`src/rtl/nrst_sequencer.sv`:
```
// nrst_sequencer: ordered reset-release controller.
// All downstream active-low resets assert together, asynchronously, with NRST_I.
// After the master reset is released, the domains come out of reset one at a
// time in index order. Each release follows a fixed delay, and the next domain
// waits until the current one reports ready. A ready timeout re-asserts every
// domain and raises a sticky fault that only SRST_I or NRST_I can clear.

module nrst_sequencer #(
  parameter int N_DOM   = 3,
  parameter int STAGES  = 3,
  parameter int DLY_CYC = 4,
  parameter int TMO_CYC = 8,
  localparam int IDX_W  = (N_DOM > 1) ? $clog2(N_DOM) : 1
) (
  input  logic             CLK_I,
  input  logic             NRST_I,
  input  logic             SRST_I,
  input  logic [N_DOM-1:0] RDY_I,
  output logic [N_DOM-1:0] NRST_O,
  output logic             DONE_O,
  output logic             FAULT_O,
  output logic [IDX_W-1:0] FAULT_IDX_O
);

  // The counter covers both the release delay and the ready timeout.
  // It has at least one bit and saturates instead of wrapping.
  localparam int CNT_MAX_A = (DLY_CYC > TMO_CYC) ? DLY_CYC : TMO_CYC;
  localparam int CNT_MAX   = (CNT_MAX_A > 2) ? CNT_MAX_A : 2;
  localparam int CNT_W     = $clog2(CNT_MAX);

  localparam logic [CNT_W-1:0] DLY_LAST = CNT_W'(DLY_CYC - 1);
  localparam logic [CNT_W-1:0] TMO_LAST = CNT_W'((TMO_CYC > 0) ? (TMO_CYC - 1) : 0);
  localparam logic [CNT_W-1:0] CNT_SAT  = {CNT_W{1'b1}};
  localparam logic [IDX_W-1:0] IDX_LAST = IDX_W'(N_DOM - 1);
  localparam bit               TMO_EN   = (TMO_CYC != 0);

  localparam logic [2:0] ST_HOLD     = 3'd0;
  localparam logic [2:0] ST_DELAY    = 3'd1;
  localparam logic [2:0] ST_WAIT_RDY = 3'd2;
  localparam logic [2:0] ST_DONE     = 3'd3;
  localparam logic [2:0] ST_FAULT    = 3'd4;

  logic [STAGES-1:0] sync_q;
  logic              rst_sync;

  logic [2:0]        state_q, state_d;
  logic [IDX_W-1:0]  idx_q, idx_d;
  logic [CNT_W-1:0]  cnt_q, cnt_d, cnt_inc;
  logic [N_DOM-1:0]  nrst_q, nrst_d;
  logic              done_q, done_d;
  logic              fault_q, fault_d;
  logic [IDX_W-1:0]  fidx_q, fidx_d;

  logic [N_DOM-1:0]  release_mask;
  logic              ready_cur;

  // The master reset asserts at once but is released only after it has
  // passed through STAGES flops. This avoids a metastable release.
  always_ff @(posedge CLK_I or negedge NRST_I) begin
    if (!NRST_I) begin
      sync_q <= '0;
    end else begin
      sync_q <= {sync_q[STAGES-2:0], 1'b1};
    end
  end

  assign rst_sync = sync_q[STAGES-1];

  // Build a one-hot mask of the domain currently being sequenced. The mask
  // selects both the bit to release and the ready bit to watch.
  always_comb begin
    release_mask = '0;
    for (int i = 0; i < N_DOM; i++) begin
      release_mask[i] = (idx_q == IDX_W'(i));
    end
  end

  assign ready_cur = |(RDY_I & release_mask);
  assign cnt_inc   = (cnt_q == CNT_SAT) ? cnt_q : (cnt_q + CNT_W'(1));

  // Next-state and next-output logic. Every output is computed here and
  // then registered. A soft reset overrides every other transition.
  always_comb begin
    state_d = state_q;
    idx_d   = idx_q;
    cnt_d   = cnt_q;
    nrst_d  = nrst_q;
    done_d  = done_q;
    fault_d = fault_q;
    fidx_d  = fidx_q;

    if (SRST_I) begin
      state_d = ST_HOLD;
      idx_d   = '0;
      cnt_d   = '0;
      nrst_d  = '0;
      done_d  = 1'b0;
      fault_d = 1'b0;
      fidx_d  = '0;
    end else begin
      case (state_q)
        ST_HOLD: begin
          nrst_d = '0;
          done_d = 1'b0;
          if (rst_sync) begin
            state_d = ST_DELAY;
            idx_d   = '0;
            cnt_d   = '0;
          end
        end

        ST_DELAY: begin
          if (cnt_q == DLY_LAST) begin
            nrst_d  = nrst_q | release_mask;
            cnt_d   = '0;
            state_d = ST_WAIT_RDY;
          end else begin
            cnt_d = cnt_inc;
          end
        end

        ST_WAIT_RDY: begin
          if (ready_cur) begin
            if (idx_q == IDX_LAST) begin
              state_d = ST_DONE;
              done_d  = 1'b1;
            end else begin
              idx_d   = idx_q + IDX_W'(1);
              cnt_d   = '0;
              state_d = ST_DELAY;
            end
          end else begin
            cnt_d = cnt_inc;
            if (TMO_EN && (cnt_q == TMO_LAST)) begin
              state_d = ST_FAULT;
              fault_d = 1'b1;
              fidx_d  = idx_q;
              nrst_d  = '0;
            end
          end
        end

        ST_DONE: begin
          nrst_d = '1;
          done_d = 1'b1;
        end

        ST_FAULT: begin
          nrst_d = '0;
          done_d = 1'b0;
        end

        default: begin
          state_d = ST_HOLD;
          idx_d   = '0;
          cnt_d   = '0;
          nrst_d  = '0;
          done_d  = 1'b0;
        end
      endcase
    end
  end

  // State and output registers. A low master reset clears them at once,
  // without a clock edge, so every domain re-enters reset right away.
  always_ff @(posedge CLK_I or negedge NRST_I) begin
    if (!NRST_I) begin
      state_q <= ST_HOLD;
      idx_q   <= '0;
      cnt_q   <= '0;
      nrst_q  <= '0;
      done_q  <= 1'b0;
      fault_q <= 1'b0;
      fidx_q  <= '0;
    end else begin
      state_q <= state_d;
      idx_q   <= idx_d;
      cnt_q   <= cnt_d;
      nrst_q  <= nrst_d;
      done_q  <= done_d;
      fault_q <= fault_d;
      fidx_q  <= fidx_d;
    end
  end

  assign NRST_O      = nrst_q;
  assign DONE_O      = done_q;
  assign FAULT_O     = fault_q;
  assign FAULT_IDX_O = fidx_q;

endmodule

```
`config.mk`:
```
export PLATFORM = ihp-sg13g2
export DESIGN_NAME = nrst_sequencer
export DESIGN_NICKNAME = d
export VERILOG_FILES = /design/src/rtl/nrst_sequencer.sv
export SDC_FILE = /design/constraint.sdc
export NUM_CORES = 1
export LEC_CHECK = 0
export BUFFER_PORTS_ARGS = -buffer_cell sg13g2_buf_1
export CORE_AREA = 18 18 81 84
export CTS_CLUSTER_SIZE = 7
export DETAILED_ROUTE_END_ITERATION = 12
export DIE_AREA = 0 0 99 102
export GPL_ROUTABILITY_DRIVEN = 0
export PLACE_DENSITY = 0.78
export SYNTH_ARGS = -nofsm -noshare
export SYNTH_HDL_FRONTEND = slang
export SYNTH_SLANG_ARGS = --single-unit
```
`constraint.sdc`:
```
create_clock -name CLK_I -period 1 [get_ports CLK_I]
set_input_delay 0 -clock CLK_I [delete_from_list [all_inputs] [get_ports CLK_I]]
set_output_delay 0 -clock CLK_I [all_outputs]
set_load 0.005 [all_outputs]
```
After elaboration in Yosys (flattened, before gate mapping)

Cells that the tools add are included.

Flip-flop bits (word level): 18
Input bits: 6
Output and inout bits: 7
Logic and storage cells: 82

Add/sub/neg operators: 2
Equality and inequality tests: 21
Multiplexer cells: 36
Bitwise logic cells: 2
Reductions and logical operators: 13

Operators by type and width:

| kind                | count |
|---|---|
| $mux 3              | 15 |
| $pmux 3 s4          | 2 |
| $ne 3x3->1 const B  | 7 |
| $mux 2              | 9 |
| $reduce_and 3->1    | 4 |
| $eq 3x2->1 const B  | 3 |
| $pmux 3 s3          | 1 |
| $ne 4x4->1 const B  | 2 |
| $reduce_and 4->1    | 2 |
| $mux 1              | 7 |
| $eq 3x3->1 const B  | 2 |
| $pmux 2 s3          | 1 |
| $reduce_or 3->1     | 2 |
| $ne 2x1->1 const B  | 2 |
| $ne 2x2->1 const B  | 2 |
| $reduce_bool 2->1   | 2 |
| $add 3x1->3 const B | 1 |
| $and 3x3->3         | 1 |
| $eq 3x1->1 const B  | 1 |
| $logic_not 3->1     | 1 |
| $or 3x3->3          | 1 |
| $pmux 1 s3          | 1 |
| $add 2x1->2 const B | 1 |
| $eq 2x1->1 const B  | 1 |
| 3 further kinds     | 3 |

Longest topological paths before layout

Gate-level depths: netlist of the first run.

Depth in word-level cells: 6
Depth in mapped cells: 5
Depth with buffers taken out: 4

Worst setup path after synthesis of the first run

OpenSTA, ideal clock, no wires.

Kind: reg-to-reg
Start: reg idx_q[0]
End: reg fidx_q[1] (netlist: FAULT_IDX_O[1])
Library setup time: 0.122 ns
Data arrival time: 0.883 ns
Required time: 0.878 ns
Slack: -0.004 ns
Cell stages (with the launch flop): 5
Path buffers: 0
Period minus slack after synthesis: 1.004 ns
Cells stage by stage: dfrbpq_1 > mux2_2 > and2_2 > nor4_2 > mux2_1

Cells in the longest elaborated chain, start to end: 5
Elaborated cells on any way between the ends: 7
Classes of those cells: eq/ne: 3; bitwise: 1; reduce/logical: 3

RTL lines:

| what                                | RTL line | text |
|---|---|---|
| start: declaration                  | 47       | `logic [IDX_W-1:0] idx_q, idx_d;` |
| start signal: assignment            | 177      | `idx_q <= idx_d;` |
| $eq 2x1->1 (tied with other cells)  | 74       | `release_mask[i] = (idx_q == IDX_W'(i));` |
| $and 3x3->3 *                       | 78       | `assign ready_cur = \|(RDY_I & release_mask);` |
| $reduce_or 3->1 *                   | 78       |  |
| $ne 2x2->1 (no source line) *       | n/a      |  |
| $reduce_and 3->1 (no source line) * | n/a      |  |
| end signal: assignment              | 182      | `fidx_q <= fidx_d;` |
| end: declaration                    | 52       | `logic [IDX_W-1:0] fidx_q, fidx_d;` |

Mark *: on every way between the ends. The rest lies on a longest branch, timed or not.
A chain may end at the register's enable or synchronous reset.

Worst setup path after layout of the first run

Ends and elaborated chain as after synthesis.

==> results of run 1 <==
-- through the flow --
step                      std cells  cell area, µm²
after detailed placement        138            1990
after floorplan                 110            1800
after global routing            149            2110
after global placement          138            1990
final                           149            2110
after CTS                       147            2060
-- timing repair --
action / in CTS / in global routing
pin swaps: 4 / 7
hold endpoints to repair: 0 / 2
hold buffers: 0 / 1
resized for setup: 1 / 6
endpoints found under the setup margin: 5 / 11
setup buffers: 1 / 2
-- cells by family (layout without fill, tap and decap cells) --
| logic type | count (synthesis) | in the layout |
|---|---|---|
| buf+inv | 16 | 55 |
| flops | 18 | 18 |
| simple gates | 43 | 43 |
| compound gates | 27 | 27 |
| mux | 4 | 4 |
| other cells | 1 | 1 |
| xor+xnor | 1 | 1 |
-- power breakdown --
group | internal, W | total (W) | switching, W
Sequential | 0.000978 | 0.000985 | 0.00000695
Combinational | 0.0000302 | 0.0000749 | 0.0000447
Clock | 0.000116 | 0.000284 | 0.000167
-- metal layers --
layer   vias up  routed length [µm]
Metal1      470                   -
Metal2      387                1810
Metal3       27                1260
Metal4        2                 123
Metal5        -                  11
-- registers in the layout, indices dropped and copies added (netlist names) --
name / count
FAULT_IDX_O: 2
NRST_O: 3
DONE_O: 1
cnt_q: 3
state_q: 3
sync_q: 3
FAULT_O: 1
idx_q: 2
-- cell usage in the layout, fill, tap and decap left out, types with 7 or more instances in the layout --
cell and n:
nand2_1 8, nor2b_1 7, a21o_1 7, a21oi_1 7, a221oi_1 7, buf_1 32
inv_1 14, buf_2 8, dfrbpq_1 15, nor2_1 8
-- worst reg2reg max path: cells and delay by family (launching register included) --
kind,cells,stage delay [ns]
multiplexers,2,0.41
flip-flops,1,0.22
AND/OR/NAND/NOR,2,0.28
-- area by class of cell --
cell class / instances / area (µm²) / area share (%)
Multi-Input combinational cell: 75 / 818 / 38.8
Clock inverter: 2 / 10.9 / 0.516
Inverter: 12 / 65.3 / 3.10
Sequential cell: 18 / 887 / 42.0
Tie cell: 1 / 7.26 / 0.344
Clock buffer: 6 / 52.6 / 2.49
Timing Repair Buffer: 35 / 269 / 12.7
-- worst min path at each step --
stage / end / slack, ns
5_1_grt: idx_q[1]$_DFFE_PN0P_ / 0.04
4_1_cts: idx_q[0]$_DFFE_PN0P_ / 0.009
6_report: idx_q[1]$_DFFE_PN0P_ / 0.04
3_3_place_gp: sync_q[2]$_DFF_PN0_ / 0.19
2_1_floorplan: DONE_O$_DFFE_PN0P_ / 0.1
3_5_place_dp: sync_q[2]$_DFF_PN0_ / 0.19
==> results, run 1 <==
- In the routed layout, each cell is associated on average with a via count of around 6.
- The cell depth of the worst setup path is 4.
- By area the synthesized netlist is led by dfrbpq_1 (49%), a221oi_1 (5.6%), a21o_1 (4.9%).
- Entering global routing, the biggest net connects 9 pins.
- The wire length per cell after detailed routing is 21.5 µm.
- The largest single stage delay on the critical path is 0.22 ns.
- The number of max-fanout violations in the final report is 0.
- The clock latency at the later pin of the worst-skew pair is 0.20 ns.
- The layer with the highest usage after global routing is Metal2.
- The number of max-cap violations is 0.
- By startpoint and endpoint, the worst setup path is classified as reg2reg.
- Summing the areas of all and, or, nand and nor instances in the mapped netlist gives 22.1% of the synthesized area.
- The cell count after synthesis is 110.
- The number of global-route vias before repair is 901.
- The leakage power of the design is around 130 nW.
- Clock tree synthesis inserted a total of 5 buffers.
- The core region is roughly 4000 µm².
- The startpoint class of the critical path is a flop.
- Data arrives at the worst endpoint at 1.11 ns.
- The remaining routing DRC violations is 0.
- For this run, the post-layout net count is 154.
- The die covers 10100 µm².
- In the global route stage, overall resource usage came out at 5.02%.
- Setup repair after global routing could not meet its margin everywhere.
- The worst setup path startpoint is idx_q[0]$_DFFE_PN0P_.
- The floorplan step set the die height to between 100 and 150 µm.
- The relative slew slack is between 90 and 100%.
- The checks that failed: setup timing.
- The starting density of the core is 44.9%.
- For the worst setup path, the data required time is 1.09 ns.
- The path type of the worst min-delay path is in2reg.
- For this design, the slowest cell found on the critical path is dfrbpq_2.
- The remaining antenna violation count after routing is 0.
- The capturing instance or port of the critical path is FAULT_IDX_O[1]$_DFFE_PN0P_.
- The clock period minus final worst setup slack is between 1 and 1.5 ns.
- The number of hold violations in the final report came to 0.
- The I/O pin count is 13.
- The worst register-to-register path begins at idx_q[0]$_DFFE_PN0P_.
- Multiplexer cells account for 4.13% of the synthesized area.
- TritonCTS built the clock tree.
- In this run the number of H-tree levels came out at 2.
- The XOR/XNOR share of the synthesized area is 0.806%.
- The detailed-route via count is approximately 890.
- The worst setup margin is -0.0201 ns.
- Cells with a size suffix above 1 make up 12.1% of the layout.
- The depth of the most critical reg-to-reg path is 4.
- The CTS sink count is 18.
- The synthesized netlist devotes 17.4% of its cell area to compound gates.
- The count of cells along the worst hold path is 4.
- Ranked by instance count, the synthesized netlist is headed by dfrbpq_1 (18), inv_1 (12), nand2_1 (9).
- CTS placed an instance of buf_2 at the clock tree root.
- VDD sags by at most approximately 4.7 mV.
- The share of the clock period used by the worst path after layout is 102%.
- The number of placement rows is 17.
- The total count of max-transition violations in the final report is 0.
- The peak clock frequency supported by timing is 0.980 GHz.
- In this run the register-to-register setup slack is -0.02 ns.
- The maximum buffer depth of the clock tree is 2.
- The top cell type by area accounts for 48.9% of the synthesized area.
- The cell area after synthesis is between 1500 and 2000 µm².
- The remaining global-route overflow is 0.
- Hold is met by between 0.04 and 0.05 ns.
- In this run, synthesis produced a sequential element count of 18.
- Sequential cells were found to cover about half of the synthesized design area.
- Of all nets on the critical path, the largest fanout is 5.
- The number of buffers inserted by port buffering is 12.
- The worst hold path begins at RDY_I[1].
- The design draws roughly 0.0013 W.
- The count of buffer and inverter cells on the critical path is 0.
- The number of distinct library cell variants in the gate-level netlist after synthesis is 27.
- The maximum clock skew at final layout is 0.0114 ns.
- The number of violations reported at the end of detailed-routing iteration 0 is between 50 and 60.
- The worst-margin pin slew is roughly 0.22 ns.
- The Metal4 track demand over resource is 0%.
- The share of the core filled with cells is ~53%.
- For this design the ratio of total power to cell area is between 600 and 700 nW/µm².
- The number of antenna violations at the first check in global routing came to 0.
- The design received a total of 0 well taps at floorplan.
- Clock-pin slew was measured on the worst setup and hold paths at ~0.06 ns.
- In the synthesized netlist the dominant register cell turns out to be dfrbpq_1.
- After synthesis, the largest family of logic cells by area is simple AND/OR/NAND/NOR gates.
- The number of antenna diodes in the final layout is 0.
- Compared with the post-synthesis result, the final layout area differs by 17.1%.
- The worst reg2reg path endpoint is FAULT_IDX_O[1]$_DFFE_PN0P_.
- The synthesized netlist net count is 116.
- The width of the die is 99 µm.
- After synthesis, the mean cell area works out to 16.4 µm².
- The wire length of the first global-routing pass is roughly 5300 µm.
- The Metal3 track utilization from global routing is 7.28%.
- The placed wire-length estimate is 2550 µm.
- By instance count, the leading cell after synthesis is dfrbpq_1.
- The final layout contains routed wiring with a total length of 3210 µm.
- Summed over all instances, the cell type with the most area after synthesis is dfrbpq_1.
- The first detailed-routing pass took 4 iterations.
- The number of warnings issued by yosys is 1.
- Setup total negative slack on the finished layout was measured at -0.0335 ns.
- The run finished, with violations left.
- At the placement stage, the worst setup path has a slack of 0.00468 ns.
- The routing usage on Metal2 is 13.4%.
- Walking the worst path, the cells encountered are mux2_2 > and2_2 > nor4_2 > mux2_1.
- The filler cell count in the final layout is 234.
- The endpoint class of the critical path is a flop.
- The number of setup violations in the final report is 2.
- The kind of cell adding the most delay to the critical path is multiplexers.
No activity file was read; power rests on OpenSTA's default activity.
==> inputs of run 2 (changes only) <==
ABC_AREA = 1   (was unset)
PLACE_DENSITY = 0.73   (was 0.78)
clock period = 1.2 ns   (was 1 ns; I/O delays follow)
==> run 2 against run 1 <==
  * The flow now finishes without violations
  * Die area did not move
  * Critical path type is now in2reg
  * Clock power shrank 25%
  * Largest cell class unchanged
  * Area after synthesis decreased by 3.1%
  * Cell count is 3.4% higher
  * Largest power group unchanged
  * Critical path depth is 5 higher
  * Sequential power up 0.6%
  * Register-to-register slack improved by 0.15 ns
==> results, run 2 <==
- In this run the worst hold path is classified as in2async.
- The number of max-cap violations is 0 (unchanged).
- The number of setup violations in the final report is 0 (-2).
- The cell count after synthesis was 126 (+15%).
- The global router's overall resource usage was 4.51% (-0.51 points).
- The required arrival time at the worst endpoint is 1.25 ns (+0.16 ns).
- The share of post-route cells with drive strength above 1 came to 9.74% (-2.3 points).
- The average via count per standard cell is 5.67 (-4.7%).
- The worst stage delay on the critical path is 0.36 ns (+0.14 ns).
- The synthesized netlist net count is 132 (+14%).
- The largest individual stage delay along the critical path comes from the cell dlygate4sd3_1.
- The I/O pin count is 13 (unchanged).
- The vertical die dimension came to 102 µm (unchanged).
- The number of antenna violations at the first check in global routing was 0 (unchanged).
- The number of violations reported at the end of detailed-routing iteration 0 is 92 (+74%).
- The maximum clock skew at final layout is 0.00375 ns (-0.00760 ns).
- The starting density of the core came to 43.5% (-1.4 points).
- Yosys instantiated no cell more often than nand2_1.
- The clock latency at the later pin of the worst-skew pair is 0.19 ns (about the same).
- Yosys attributes the largest share of cell area to dfrbpq_1 (51%), nand2_1 (16%), nand3_1 (7.3%).
- The share of the core filled with cells was 49.2% (-3.4 points).
- The clock period minus final worst setup slack is 1.13 ns.
- The data arrival time of the critical path is 1.18 ns (+0.07 ns).
- The post-synthesis sequential element count is 18 (unchanged).
- The run finished with clean final reports.
- The total wirelength of the detailed-routed design came to 2970 µm (-7.5%).
- The top cell types in the final layout, fill and taps aside, are nand2_1 (39), buf_1 (19), dfrbpq_1 (17), inv_1 (17), nand3_1 (14).
- The kind of cell with the highest combined delay along the critical path is buffers and inverters.
- The worst-margin pin slew is 0.196 ns (-0.0263 ns).
- The CTS buffer count was 5 (unchanged).
- The number of hold violations in the final report is 0 (unchanged).
- The worst supply voltage drop on vdd is 5.36 mV (+15%).
- The endpoint class of the critical path is a flop.
- The width of the die was 99 µm (unchanged).
- The number of buffers inserted by port buffering is 12 (unchanged).
- The number of placement rows is 17 (unchanged).
- Compared with the post-synthesis result, the final layout area differs by 13.0%.
- The relative slew slack was 92.2% (+1.0 points).
- Among the stages of the critical path, the cell type that occurs most often is buf_1.
- Dividing the final minimum period by the clock period gives 93.9%.
- The setup TNS after final layout came to 0 ns (+0.0335 ns).
- The remaining routing DRC violations came to 0 (unchanged).
- The net total in the final layout came to 160 (+3.9%).
- The area of the die is 10100 µm² (unchanged).
- The clock root buffer is buf_2.
- The most common flop cell mapped by yosys is dfrbpq_1.
- The total iterations of the first detailed-routing run came to 4 (unchanged).
- Setup repair after global routing left no endpoint under its margin.
- The clock transition at the registers of the reported paths is 0.05 ns (about the same).
- The maximum buffer depth of the clock tree is 2 (unchanged).
- The leakage power of the design is 131 nW (+4.9%).
- The detailed-route via count is 873 (-1.5%).
- The category of the most critical setup path is in2reg.
- The number of well taps is 0 (unchanged).
- The number of global-route vias before repair is 859 (-4.7%).
- The count of buffer and inverter cells on the critical path was 4 (+4).
- The mean post-synth cell area is 13.9 µm² (-15%).
- The core footprint is 4010 µm² (unchanged).
- The area fraction of the dominant cell type after synthesis is 50.5% (+1.6 points).
- The total count of max-transition violations in the final report is 0 (unchanged).
- The clock tree from TritonCTS is built.
- The wire length per cell after detailed routing is 19.3 µm (-11%).
- The worst setup path is launched from a primary input.
- The wire length of the first global-routing pass came to 5020 µm (-5.8%).
- The number of max-fanout violations in the final report came to 0 (unchanged).
- The remaining global-route overflow is 0 (unchanged).
- The largest net degree at the start of global routing was 9 (unchanged).
- The final instance count without filler cells is 154 (+3.4%).
- The worst-path maximum fanout is 8 (+3).
- The number of warnings issued by yosys was 1 (unchanged).
- The library cell used most frequently in the layout, excluding fill and tap cells, is nand2_1.
- The sequential share of the synthesized area is 50.5% (+1.6 points).
- The number of antenna diodes is 0 (unchanged).
- The level count of the clock H-tree was 2 (unchanged).
- The power per standard cell area is 799 nW/µm² (+25%).
- The placed wire-length estimate was 2350 µm (-8.0%).
- After synthesis, the most frequently instantiated cells are nand2_1 (39), dfrbpq_1 (18), inv_1 (15).
- The cell count after placement is 141 (+2.2%).
- The cell area after synthesis is 1750 µm² (-3.1%).
- The remaining antenna violation count after routing is 0 (unchanged).
- The library cell with the largest summed area after synthesis is dfrbpq_1.
- For this run, the top clock speed supported by timing is approximately 0.89 GHz.
- The CTS sink count is 18 (unchanged).
- The critical path goes through dlygate4sd3_1 > buf_1 > nor2_2 > nand3_1 > buf_4 > nor3_2 > nor2b_2 > buf_1 > a22oi_1.
- The overall power after layout is 0.00158 W (+17%).
- The number of distinct library cell variants in the gate-level netlist after synthesis was 16 (-41%).
==> run 2: power by group <==
group	internal (W)	total, W	switching, W
logic	0.000143	0.000371	0.000229
registers	0.000932	0.000991	0.0000594
clock network	0.0000875	0.000213	0.000126
total	0.00116	0.00158	0.000414
==> run 2: path summary, 6_finish.rpt <==
path	startpoint	depth (start not counted)	to	slack, ns
min in group CLK_I	RDY_I[0]	6	state_q[2]$_DFFE_PN0P_	0.16
max in group asynchronous	NRST_I	2	NRST_O[2]$_DFFE_PN0P_	0.81
min	NRST_I	1	sync_q[1]$_DFF_PN0_	0.13
max reg2reg	state_q[2]$_DFFE_PN0P_	7	cnt_q[2]$_DFFE_PN0P_	0.13
max	SRST_I	9	cnt_q[2]$_DFFE_PN0P_	0.07
min reg2reg	sync_q[1]$_DFF_PN0_	0	sync_q[2]$_DFF_PN0_	0.20
==> run 2: cell families (layout without fill, tap and decap cells) <==
| kind of cell | after synthesis | after routing | synth area share [%] |
|---|---|---|---|
| other | 1 | 1 | 0.416 |
| buffers and inverters | 15 | 43 | 4.68 |
| flip-flops | 18 | 18 | 50.5 |
| AO/OA/AOI/OAI | 14 | 14 | 7.38 |
| AND/OR/NAND/NOR | 78 | 78 | 37.0 |
==> run 2: routing by layer <==
layer	routed length [µm]	vias up	global-route usage, %	part of all wire (%)
Metal5	0	-	0	0
Metal4	50	0	0	1.7
Metal3	1090	13	5.87	37
Metal2	1830	394	12.9	62
Metal1	-	466	-	-
==> run 2: through the flow <==
stage                     setup WS (ns)  hold WS, ns  cell area, µm²
after global routing            0.00225        0.142            1970
after detailed placement         0.0889        0.186            1850
final                            0.0726        0.130            1970
after CTS                        0.0130        0.143            1930
after floorplan                   0.253       0.0527            1750
after global placement            0.184        0.186            1850
==> run 2: repair_timing <==
action	in CTS	in global routing
setup endpoints to repair	0	7
endpoints found under the hold margin	1	0
resized for setup	0	1
hold buffers	1	0
setup buffers	0	5
==> run 2: cell type report <==
cell class                 instances  area [µm²]
timing repair buffer              21         169
clock inverter                     2        10.9
multi-input combinational         92         775
inverter                          15        81.6
clock buffer                       5        45.4
tie                                1        7.26
sequential                        18         884
fill                             257        2040
